File: src/rtl/cpu_pkg.sv
// rtl/cpu_pkg.sv - T-state constants shared by the sequencer and the control-word decoder
package cpu_pkg;

  localparam int NUM_T_STATES = 6;

  localparam logic [2:0] T1_IDX = 3'd0;
  localparam logic [2:0] T2_IDX = 3'd1;
  localparam logic [2:0] T3_IDX = 3'd2;
  localparam logic [2:0] T4_IDX = 3'd3;
  localparam logic [2:0] T5_IDX = 3'd4;
  localparam logic [2:0] T6_IDX = 3'd5;

  localparam logic [2:0] FETCH_LAST_IDX = T3_IDX;

  // Lowest set bit wins, so a corrupted vector still yields a stable index.
  function automatic logic [2:0] onehot_idx(input logic [7:0] v);
    logic [2:0] idx;
    idx = T1_IDX;
    for (int i = 7; i >= 0; i--) begin
      if (v[i]) idx = 3'(i);
    end
    return idx;
  endfunction

endpackage

File: src/rtl/t_state_counter_if.sv
// rtl/t_state_counter_if.sv - control and status bundle of the T-state sequencer (step only with T_STATE_STEP_EN)
interface t_state_counter_if #(
  parameter int NUM_STATES = 6,
  parameter int CNT_W      = 8
);
  logic                  hlt;
  logic                  restart;
`ifdef T_STATE_STEP_EN
  logic                  step;
`endif
  logic [NUM_STATES-1:0] t_state;
  logic [2:0]            t_index;
  logic                  fetch;
  logic                  cycle_done;
  logic [CNT_W-1:0]      instr_count;

  modport master (
    output hlt, restart,
`ifdef T_STATE_STEP_EN
    output step,
`endif
    input  t_state, t_index, fetch, cycle_done, instr_count
  );

  modport slave (
    input  hlt, restart,
`ifdef T_STATE_STEP_EN
    input  step,
`endif
    output t_state, t_index, fetch, cycle_done, instr_count
  );
endinterface

File: src/rtl/step_edge.sv
// rtl/step_edge.sv - synchronous rising-edge detector whose history resets high
module step_edge (
  input  logic clk,
  input  logic clr_n,
  input  logic hold,
  input  logic d,
  output logic rise
);
  logic prev_q, prev_d;

  always_comb begin
    prev_d = prev_q;
    if (!hold) prev_d = d;
  end

  // History resets to 1 so a level held through reset is not seen as an edge.
  always_ff @(posedge clk) begin
    if (!clr_n) prev_q <= 1'b1;
    else        prev_q <= prev_d;
  end

  assign rise = d & ~prev_q;
endmodule

File: src/rtl/t_state_counter.sv
// rtl/t_state_counter.sv - one-hot T1..Tn ring with halt, restart and completion count; T_STATE_STEP_EN adds single-step
module t_state_counter
  import cpu_pkg::*;
#(
  parameter int NUM_STATES = NUM_T_STATES,
  parameter int CNT_W      = 8
) (
  input  logic              clk,
  input  logic              clr_n,
  t_state_counter_if.slave  bus
);
  logic [NUM_STATES-1:0] t_state_q, t_state_d;
  logic [CNT_W-1:0]      count_q, count_d;
  logic                  done_q, done_d;
  logic                  adv_en;
  logic                  legal;
  logic [2:0]            idx;

`ifdef T_STATE_STEP_EN
  step_edge u_step_edge (
    .clk   (clk),
    .clr_n (clr_n),
    .hold  (bus.hlt),
    .d     (bus.step),
    .rise  (adv_en)
  );
`else
  assign adv_en = 1'b1;
`endif

  assign legal = $onehot(t_state_q);

  always_comb begin
    t_state_d = t_state_q;
    count_d   = count_q;
    done_d    = 1'b0;
    if (!bus.hlt) begin
      if (!legal) begin
        t_state_d = NUM_STATES'(1);
      end else if (adv_en) begin
        if (bus.restart || t_state_q[NUM_STATES-1]) begin
          t_state_d = NUM_STATES'(1);
          done_d    = 1'b1;
          count_d   = count_q + CNT_W'(1);
        end else begin
          t_state_d = t_state_q << 1;
        end
      end
    end
  end

  always_ff @(posedge clk) begin
    if (!clr_n) begin
      t_state_q <= NUM_STATES'(1);
      count_q   <= '0;
      done_q    <= 1'b0;
    end else begin
      t_state_q <= t_state_d;
      count_q   <= count_d;
      done_q    <= done_d;
    end
  end

  assign idx             = onehot_idx(8'(t_state_q));
  assign bus.t_state     = t_state_q;
  assign bus.t_index     = idx;
  assign bus.fetch       = (idx <= FETCH_LAST_IDX);
  assign bus.cycle_done  = done_q;
  assign bus.instr_count = count_q;
endmodule

File: src/flat_wrapper.sv
// flat-port wrapper written by rule: the top's interface ports become plain ports
module t_state_counter_flat import cpu_pkg::*;
#(
  parameter int NUM_STATES = NUM_T_STATES,
  parameter int CNT_W      = 8
)
  (clk, clr_n, bus_hlt, bus_restart, bus_t_state, bus_t_index, bus_fetch, bus_cycle_done, bus_instr_count);
  t_state_counter_if #(.NUM_STATES(NUM_STATES), .CNT_W(CNT_W)) bus_i ();
  input  logic clk;
  input  logic clr_n;
  input wire logic [$bits(bus_i.hlt)-1:0] bus_hlt;
  input wire logic [$bits(bus_i.restart)-1:0] bus_restart;
  output wire logic [$bits(bus_i.t_state)-1:0] bus_t_state;
  output wire logic [$bits(bus_i.t_index)-1:0] bus_t_index;
  output wire logic [$bits(bus_i.fetch)-1:0] bus_fetch;
  output wire logic [$bits(bus_i.cycle_done)-1:0] bus_cycle_done;
  output wire logic [$bits(bus_i.instr_count)-1:0] bus_instr_count;
  assign bus_i.hlt = bus_hlt;
  assign bus_i.restart = bus_restart;
  assign bus_t_state = bus_i.t_state;
  assign bus_t_index = bus_i.t_index;
  assign bus_fetch = bus_i.fetch;
  assign bus_cycle_done = bus_i.cycle_done;
  assign bus_instr_count = bus_i.instr_count;
  t_state_counter #(.NUM_STATES(NUM_STATES), .CNT_W(CNT_W)) u_core (.clk(clk), .clr_n(clr_n), .bus(bus_i));
endmodule
File: config.mk
export PLATFORM = asap7
export DESIGN_NAME = t_state_counter_flat
export DESIGN_NICKNAME = d
export VERILOG_FILES = /design/src/rtl/cpu_pkg.sv /design/src/rtl/t_state_counter_if.sv /design/src/rtl/step_edge.sv /design/src/rtl/t_state_counter.sv /design/src/flat_wrapper.sv
export SDC_FILE = /design/constraint.sdc
export NUM_CORES = 1
export LEC_CHECK = 0
export BUFFER_PORTS_ARGS = -buffer_cell BUFx3_ASAP7_75t_R
export CORE_MARGIN = 0.75
export CORE_UTILIZATION = 55
export CORNER = WC
export CTS_BUF_LIST = BUFx2_ASAP7_75t_R
export DETAILED_ROUTE_END_ITERATION = 6
export PLACE_DENSITY = 0.82
export RECOVER_POWER = 100
export REMOVE_ABC_BUFFERS = 1
export SLEW_MARGIN = 20
export SYNTH_ARGS = -nofsm -noshare
export SYNTH_HDL_FRONTEND = slang
export SYNTH_SLANG_ARGS = --single-unit
File: constraint.sdc
# times in ps, capacitances in fF
create_clock -name clk -period 797 [get_ports clk]
set_input_delay 119.55 -clock clk [delete_from_list [all_inputs] [get_ports clk]]
set_output_delay 119.55 -clock clk [all_outputs]
set_load 1 [all_outputs]
==> metrics.cfg, run 1 <==
[clock_tree]
path_clk_slew_ps=42
cts_tree=built
hold_buffers=0
cts_resized=0
root_buffer=BUFx2
insertion_delay_ps=64
clockBufferDepth=2
cts.sinks=15
cts_setup_buffers=0
numCtsBuffers=3
htreeDepth=1

[timing]
rsz0062_at_grt=false
relSlewSlack_pct=57.7
finClkSkew_ps=6.26
period_needed_ps=506
setup-tns-final_ps=0
setup_viol=0
fmax_mhz=1980
hold_violations=0
post-route-period-util_pct=63.5
drv_slew=0
worst-slew-pin-transition_ps=135

[critical_path]
path_common_cell=OA211x2
cp-start-kind=flip-flop
crit_fanout=11
cp_top_family=compound AO/OA/AOI/OAI gates
worst_setup_path_end_kind=flip-flop
max_stage_delay_ps=132
worst-path-buf-inv=0
worstSetupPathType=reg -> reg
worstPathArrival_ps=549
cpMaxStageDelayCell=DFFHQNx1
crit_chain=XOR2x2 > OA211x2 > OA211x2 > OAI21x1 > OR5x1 > AND3x2
cp.required_ps=841

[routing]
ant_nets=0
routed_via_density=6.19
routedWlPerCell_um=1.37
drcViolationCount=0
firstDrtPassIters=2
totalWireLength_um=219
dr_total_vias=990
drt_iter0_drc=13

[yosys]
yosys_register_bits=15
avgSynthCellArea_um2=0.121
yosysTopAreaCellShare_pct=33.2
synthTopCellsByArea=DFFHQNx1 33%, OA211x2 7.1%, AND2x2 6.6%
yosys_warnings=1
yosys.area.top_type=DFFHQNx1
synth_cells=109
ys_seq_area_share_pct=33.2
syn-cell-area_um2=13.2
yosysUniqueCellTypes=27

[power]
combinationalPowerShare_pct=14.5
sw_frac_of_total_pct=26.0
ir_worst_vdd_uv=984
p_sw_mw=0.00833
power.density_mw_per_mm2=2120
power_frac_seq_pct=58.4
p_leak_nw=217
power.internal_mw=0.0235
power.share.clock_pct=27.1

[die]
start_util_pct=59.0
die_h_um=6.39
fp.dieW_um=6.39
fp-row-count=17
io_pins=23
core_area_um2=22.3
dieArea_um2=40.9

[final_layout]
areaGrowthSynthToFinish_pct=14.8
fin_nets=131
num-fill-cells=137
antenna_cells=0
final_layout_size_suffix_gt1_share_pct=42.1
stdcell_count=160

[global_routing]
grt_max_degree=15
grt_pass1_vias=957
grt_pass1_wl_um=387
grt_util_all_layers_pct=7.28
grt-ovfl-total=0

[placed_design]
port_buffers=22
hpwl_um=169
placedCellCount=156
place.gp.congestion=0.524

[worst_hold_path]
min_path_type=reg -> reg

[run_status]
status=finished clean

[run]
maxCapViolCount=0

[cells in the mapped netlist]
library cell,number
INVx2,2
AOI21x1,1
BUFx6f,4
OR2x2,1
OR4x1,2
DFFHQNx1,15
AO32x1,2
OAI21x1,4
AND2x2,10
OA21x2,2
OR3x1,2
NOR2x1,3
AND5x1,1
AND4x1,2
NAND2x1,1
AO21x1,9
XOR2x2,3
INVx1,18
BUFx3,1
BUFx2,4
OA211x2,8
OAI22x1,3
AND3x1,5
NOR3x1,1
AND3x2,1
XNOR2x2,2
OR5x1,2
[cell usage in the layout, fill, tap and decap left out, drive strengths merged, types with 2 or more instances in the layout]
cell    instances
OA21            2
AO32            2
OR5             2
AO21            9
OAI22           3
AND4            2
OR4             2
XOR2            3
AND2           10
AND3            6
OA211           8
XNOR2           2
INV            21
DFFHQN         15
BUF            25
NOR2            3
OR3             2
OAI21           4
[power by group through the flow]
stage	clock, mW	sequential (mW)	combinational (mW)
finish	0.00869	0.0188	0.00465
global route	0.00963	0.0188	0.00493
CTS	0.00891	0.0188	0.00482
detailed placement	0	0.0195	0.00478
global placement	0	0.0195	0.00478
floorplan	0	0.0194	0.00335
[state kept, by name (all words and copies together) (netlist names)]
name / cells
u_core.bus.instr_count: 8
u_core.bus.t_state: 6
u_core.bus.cycle_done: 1
[routing by layer]
layer / track usage, % / routed length [um]
M4: 3.50 / 20
M6: 0 / 0
M2: 15.0 / 80
M7: 0 / 0
M3: 14.0 / 108
M5: 3.30 / 10
[area by class of cell]
| type | instances | area, um2 | area share (%) |
|---|---|---|---|
| flip-flops and latches | 15 | 4.37 | 28.9 |
| multi-input cells | 65 | 6.93 | 45.8 |
| repair buffers | 22 | 1.68 | 11.1 |
| well taps | 34 | 0.991 | 6.56 |
| inverters | 20 | 0.875 | 5.79 |
| clock buffers | 3 | 0.219 | 1.45 |
| clock inverters | 1 | 0.0583 | 0.386 |
[metrics by stage]
step	setup slack, ps	utilization, %	hold WS (ps)	power (mW)	cell area (um2)
4_1_cts	292	69.0	84.2	0.0325	15.4
2_1_floorplan	329	-	79.8	0.0227	12.2
3_3_place_gp	314	67.8	85.0	0.0243	15.1
3_5_place_dp	303	67.8	84.6	0.0243	15.1
6_report	291	67.8	83.4	0.0321	15.1
5_1_grt	275	67.8	85.9	0.0334	15.1
[path summary, 6_finish.rpt]
| path | start | to | slack (ps) | cells after the start |
|---|---|---|---|---|
| worst max-delay path | u_core.bus.t_state[3] | u_core.bus.instr_count[5] | 291 | 6 |
| worst min-delay path | u_core.bus.instr_count[6] | u_core.bus.instr_count[6] | 83 | 1 |
| worst max register to register | u_core.bus.t_state[3] | u_core.bus.instr_count[5] | 291 | 6 |
| worst min register to register | u_core.bus.instr_count[6] | u_core.bus.instr_count[6] | 83 | 1 |
[cell families after synthesis]
kind of cell           synth area share, %
AO/OA/AOI/OAI                         24.1
flip-flops                            33.2
buffers and inverters                 14.2
XOR/XNOR                              6.09
AND/OR/NAND/NOR                       22.4
No activity file was read; power rests on OpenSTA's default activity.
==> run 2: changes to the inputs <==
==> constraint.sdc (replaced) <==
# times in ps, capacitances in fF
create_clock -name clk -period 490 [get_ports clk]
set_input_delay 73.5 -clock clk [delete_from_list [all_inputs] [get_ports clk]]
set_output_delay 73.5 -clock clk [all_outputs]
set_load 1 [all_outputs]
==> metrics.cfg, run 2 (synthesis gave the netlist of run 1 again) <==
[timing]
worst-slew-pin-transition_ps=88.3  ; -47.2 ps
drv_slew=0  ; unchanged
layout_setup_ws_ps=32.5  ; -259 ps
hold_violations=0  ; unchanged
setup_viol=0  ; unchanged
post-route-period-util_pct=93.4  ; +30 points
setup-tns-final_ps=0  ; unchanged
relSlewSlack_pct=72.4  ; +15 points
rsz0062_at_grt=false
fmax_mhz=2190  ; +11%
period_needed_ps=458  ; -48.3 ps
whs_ps=48.8  ; -34.6 ps
finClkSkew_ps=5.34  ; -0.912 ps

[clock_tree]
root_buffer=BUFx2
clockBufferDepth=2  ; unchanged
path_clk_slew_ps=40  ; -2 ps
hold_buffers=0  ; unchanged
cts.sinks=15  ; unchanged
cts_setup_buffers=0  ; unchanged
htreeDepth=1  ; unchanged
cts_resized=0  ; unchanged
insertion_delay_ps=63  ; -2 ps
cts_tree=built
numCtsBuffers=3  ; unchanged

[critical_path]
cpMaxStageDelayCell=DFFHQNx1
worst-path-buf-inv=2  ; +2
max_stage_delay_ps=116  ; -17 ps
cp_top_family=compound AO/OA/AOI/OAI gates
path_common_cell=OA211x2
worst_setup_path_end_kind=flip-flop
crit_fanout=7  ; -4
worst-path-stages=7  ; +1
cp-start-kind=flip-flop
worstPathArrival_ps=500  ; -49 ps
cp.required_ps=533  ; -308 ps
crit_chain=INVx1 > OA211x2 > OA211x2 > OAI21x1 > BUFx2 > OA211x2 > AO21x1
worstSetupPathType=reg -> reg
r2r_cells=7  ; +1

[power]
p_leak_nw=226  ; +4.1%
combinationalPowerShare_pct=15.7  ; +1.2 points
power.share.clock_pct=28.0  ; +0.9 points
power.internal_mw=0.0397  ; +69%
power.density_mw_per_mm2=3420  ; +61%
ir_worst_vdd_uv=1960  ; +100%
sw_frac_of_total_pct=25.1  ; -0.87 points
p_total_mw=0.0533  ; +66%
p_sw_mw=0.0134  ; +61%
power_frac_seq_pct=56.4  ; -2.0 points

[routing]
totalWireLength_um=222  ; +1.4%
ant_nets=0  ; unchanged
routed_via_density=6.19  ; about the same
dr_total_vias=1027  ; +3.7%
drcViolationCount=0  ; unchanged
routedWlPerCell_um=1.34  ; -2.3%
drt_iter0_drc=26  ; +13
firstDrtPassIters=2  ; unchanged

[final_layout]
final_util_pct=69.8  ; +2.0 points
final_common_cell=BUFx2
stdcell_count=166  ; +3.8%
final_layout_size_suffix_gt1_share_pct=44.7  ; +2.6 points
final_cell_mix=27 x BUFx2, 20 x INVx1, 15 x DFFHQNx1
areaGrowthSynthToFinish_pct=18.3
fin_nets=137  ; +4.6%
postLayoutCellArea_um2=15.6  ; +3.0%
largest_register_ff_count=8  ; unchanged
antenna_cells=0  ; unchanged

[run]
maxCapViolCount=0  ; unchanged

[die]
core_area_um2=22.3  ; unchanged
start_util_pct=59.0  ; unchanged
die_h_um=6.39  ; unchanged
io_pins=23  ; unchanged
fp.dieW_um=6.39  ; unchanged
fp-row-count=17  ; unchanged
dieArea_um2=40.9  ; unchanged

[placed_design]
place_area_um2=15.6  ; +3.0%
port_buffers=22  ; unchanged
hpwl_um=181  ; +7.2%
preCtsSetupSlack_ps=45.9  ; -257 ps
placedCellCount=162  ; +3.8%
place.gp.congestion=0.516  ; -1.4%

[worst_hold_path]
min_path_type=in -> reg
min_path_cells=3  ; +2

[global_routing]
grt-ovfl-total=0  ; unchanged
grt_max_degree=15  ; unchanged
grt_pass1_wl_um=360  ; -7.0%
grt_util_all_layers_pct=6.69  ; -0.59 points
grt_pass1_vias=911  ; -4.8%

[run_status]
status=finished clean

run 2: final cells by class:
class	count	area, um2
Multi-Input combinational cell	65	6.93
Sequential cell	15	4.37
Tap cell	34	0.991
Fill cell	125	6.74
Timing Repair Buffer	28	2.11
Clock buffer	4	0.292
Inverter	20	0.875
run 2: worst paths after layout:
kind / end / slack, ps / start
worst min-delay path: u_core.bus.instr_count[6] / 49 / clr_n
worst max register to register: u_core.bus.instr_count[7] / 32 / u_core.bus.t_state[2]
worst min register to register: u_core.bus.instr_count[6] / 86 / u_core.bus.instr_count[6]
worst max-delay path: u_core.bus.instr_count[7] / 32 / u_core.bus.t_state[2]
run 2: power groups by stage:
stage / registers (mW) / logic (mW) / clock network, mW
6_report: 0.0301 / 0.00835 / 0.0149
5_1_grt: 0.0301 / 0.00875 / 0.0162
4_1_cts: 0.0301 / 0.00862 / 0.0151
3_5_place_dp: 0.0313 / 0.00858 / 0
3_3_place_gp: 0.0312 / 0.00856 / 0
2_1_floorplan: 0.0315 / 0.00537 / 0
run 2: worst min-delay path, stage by stage:
cell and delay (ps):
BUFx3 34, OAI21x1 15, AOI21x1 12
run 2: metal layers:
layer | part of all wire [%] | up-vias | wire length (um) | GRT usage [%]
M1 | - | 413 | - | -
M2 | 39 | 521 | 87 | 15.3
M3 | 45 | 70 | 101 | 12.3
M4 | 10 | 23 | 23 | 3.29
M5 | 4.1 | 0 | 9 | 2.02
M6 | 0 | 0 | 0 | 0
M7 | 0 | - | 0 | 0
==> run 3: changes to the inputs <==
--- a/config.mk
+++ b/config.mk
@@ -11,7 +11,7 @@
 export CORNER = WC
 export CTS_BUF_LIST = BUFx2_ASAP7_75t_R
 export DETAILED_ROUTE_END_ITERATION = 6
-export PLACE_DENSITY = 0.82
+export PLACE_DENSITY_LB_ADDON = 0.08
 export RECOVER_POWER = 100
 export REMOVE_ABC_BUFFERS = 1
 export SLEW_MARGIN = 20
==> metrics.cfg, run 3 (synthesis gave the netlist of run 1 again) <==
[run_status]
status=finished clean

[final_layout]
final_cell_mix=26 x BUFx2, 20 x INVx1, 15 x DFFHQNx1
final_layout_size_suffix_gt1_share_pct=44.7  ; unchanged
fin_nets=137  ; unchanged
largest_register_ff_count=8  ; unchanged
final_common_cell=BUFx2
antenna_cells=0  ; unchanged
final_util_pct=69.7  ; about the same
areaGrowthSynthToFinish_pct=18.2  ; about the same

[run]
maxCapViolCount=0  ; unchanged

[timing]
fmax_mhz=2220  ; +1.4%
whs_ps=44.9  ; -3.92 ps
relSlewSlack_pct=67.6  ; -4.8 points
setup_viol=0  ; unchanged
post-route-period-util_pct=92.1  ; -1.3 points
setup-tns-final_ps=0  ; unchanged
hold_violations=0  ; unchanged
finClkSkew_ps=4.99  ; -0.356 ps
period_needed_ps=451  ; -6.34 ps
drv_slew=0  ; unchanged
layout_setup_ws_ps=38.8  ; +6.34 ps
rsz0062_at_grt=false
worst-slew-pin-transition_ps=104  ; +15.2 ps

[critical_path]
cp_top_family=compound AO/OA/AOI/OAI gates
worstSetupPathType=reg -> reg
cpMaxStageDelayCell=DFFHQNx1
r2r_setup_slack_ps=39  ; +6 ps
crit_chain=XOR2x2 > OA211x2 > OA211x2 > OAI21x1 > OR5x1 > AND3x2
path_common_cell=OA211x2
worst-path-buf-inv=0  ; -2
worst_setup_path_end_kind=flip-flop
max_stage_delay_ps=115  ; about the same
cp-start-kind=flip-flop
cp.required_ps=539  ; +6 ps
crit_fanout=8  ; +1
worstPathArrival_ps=500  ; about the same

[die]
fp.dieW_um=6.39  ; unchanged
die_h_um=6.39  ; unchanged
dieArea_um2=40.9  ; unchanged
io_pins=23  ; unchanged
fp-row-count=17  ; unchanged
start_util_pct=59.0  ; unchanged
core_area_um2=22.3  ; unchanged

[global_routing]
grt_max_degree=15  ; unchanged
grt_pass1_vias=933  ; +2.4%
grt-ovfl-total=0  ; unchanged
grt_pass1_wl_um=377  ; +4.7%
grt_util_all_layers_pct=7.03  ; +0.34 points

[power]
p_leak_nw=226  ; -0.10%
ir_worst_vdd_uv=1660  ; -15%
power_frac_seq_pct=56.8  ; +0.4 points
power.share.clock_pct=27.4  ; -0.6 points
p_sw_mw=0.0140  ; +4.6%
combinationalPowerShare_pct=15.8  ; about the same
power.internal_mw=0.0386  ; -2.9%
sw_frac_of_total_pct=26.5  ; +1.4 points
power.density_mw_per_mm2=3390  ; -0.87%

[routing]
ant_nets=0  ; unchanged
drt_iter0_drc=18  ; -31%
drcViolationCount=0  ; unchanged
dr_total_vias=997  ; -2.9%
totalWireLength_um=229  ; +3.2%
firstDrtPassIters=2  ; unchanged
routedWlPerCell_um=1.38  ; +3.2%
routed_via_density=6.01  ; -2.9%

[placed_design]
hpwl_um=179  ; -0.77%
place.gp.congestion=0.526  ; +1.8%
port_buffers=22  ; unchanged
preCtsSetupSlack_ps=40.7  ; -5.20 ps

[clock_tree]
root_buffer=BUFx2
cts_resized=0  ; unchanged
clockBufferDepth=2  ; unchanged
cts_setup_buffers=0  ; unchanged
insertion_delay_ps=63  ; about the same
numCtsBuffers=3  ; unchanged
cts.sinks=15  ; unchanged
path_clk_slew_ps=43  ; +3 ps
htreeDepth=1  ; unchanged
hold_buffers=0  ; unchanged
cts_tree=built

[worst_hold_path]
min_path_type=in -> reg

==> run 3: changes by cell type in the layout (fill, tap and decap cells not counted) <==
cell   previous run  this run
INVx2             0         1
BUFx2            27        26
==> run 3: path summary, 6_finish.rpt <==
kind / start / end / cells past startpoint
worst min register to register: u_core.bus.instr_count[6] / u_core.bus.instr_count[6] / 1
worst max-delay path: u_core.bus.t_state[3] / u_core.bus.instr_count[5] / 6
worst min-delay path: clr_n / u_core.bus.instr_count[6] / 3
worst max register to register: u_core.bus.t_state[3] / u_core.bus.instr_count[5] / 6
==> run 3: layout make-up <==
cell class              instances  area, um2
fillers                       133       6.75
clock buffers                   3      0.219
repair buffers                 28       2.11
well taps                      34      0.991
clock inverters                 1     0.0583
inverters                      20      0.875
multi-input cells              65       6.93
flip-flops and latches         15       4.37
==> run 3: through the flow <==
step | power, mW | instance area, um2 | instances
2_1_floorplan | 0.0369 | 12.2 | 100
3_3_place_gp | 0.0398 | 15.6 | 162
3_5_place_dp | 0.0397 | 15.6 | 162
4_1_cts | 0.0535 | 15.8 | 166
5_1_grt | 0.0547 | 15.6 | 166
6_report | 0.0528 | 15.6 | 166
==> run 3: layer usage <==
layer	global-route usage (%)	routed length (um)
M2	16.1	88
M5	2.45	7
M6	0	0
M7	0	0
M3	12.8	108
M4	3.09	25
==> run 3: worst register-to-register path: cells and delay by family (launching register included) <==
kind	cells	stage delay [ps]
AO/OA/AOI/OAI	3	158
flip-flops	1	115
AND/OR/NAND/NOR	2	106
XOR/XNOR	1	58
==> run 3: power by group through the flow <==
| stage | clock network, mW | registers, mW | logic [mW] |
|---|---|---|---|
| 2_1_floorplan | 0 | 0.0315 | 0.00537 |
| 3_3_place_gp | 0 | 0.0312 | 0.00852 |
| 3_5_place_dp | 0 | 0.0312 | 0.00852 |
| 4_1_cts | 0.0149 | 0.0300 | 0.00857 |
| 5_1_grt | 0.0160 | 0.0300 | 0.00873 |
| 6_report | 0.0145 | 0.0300 | 0.00835 |
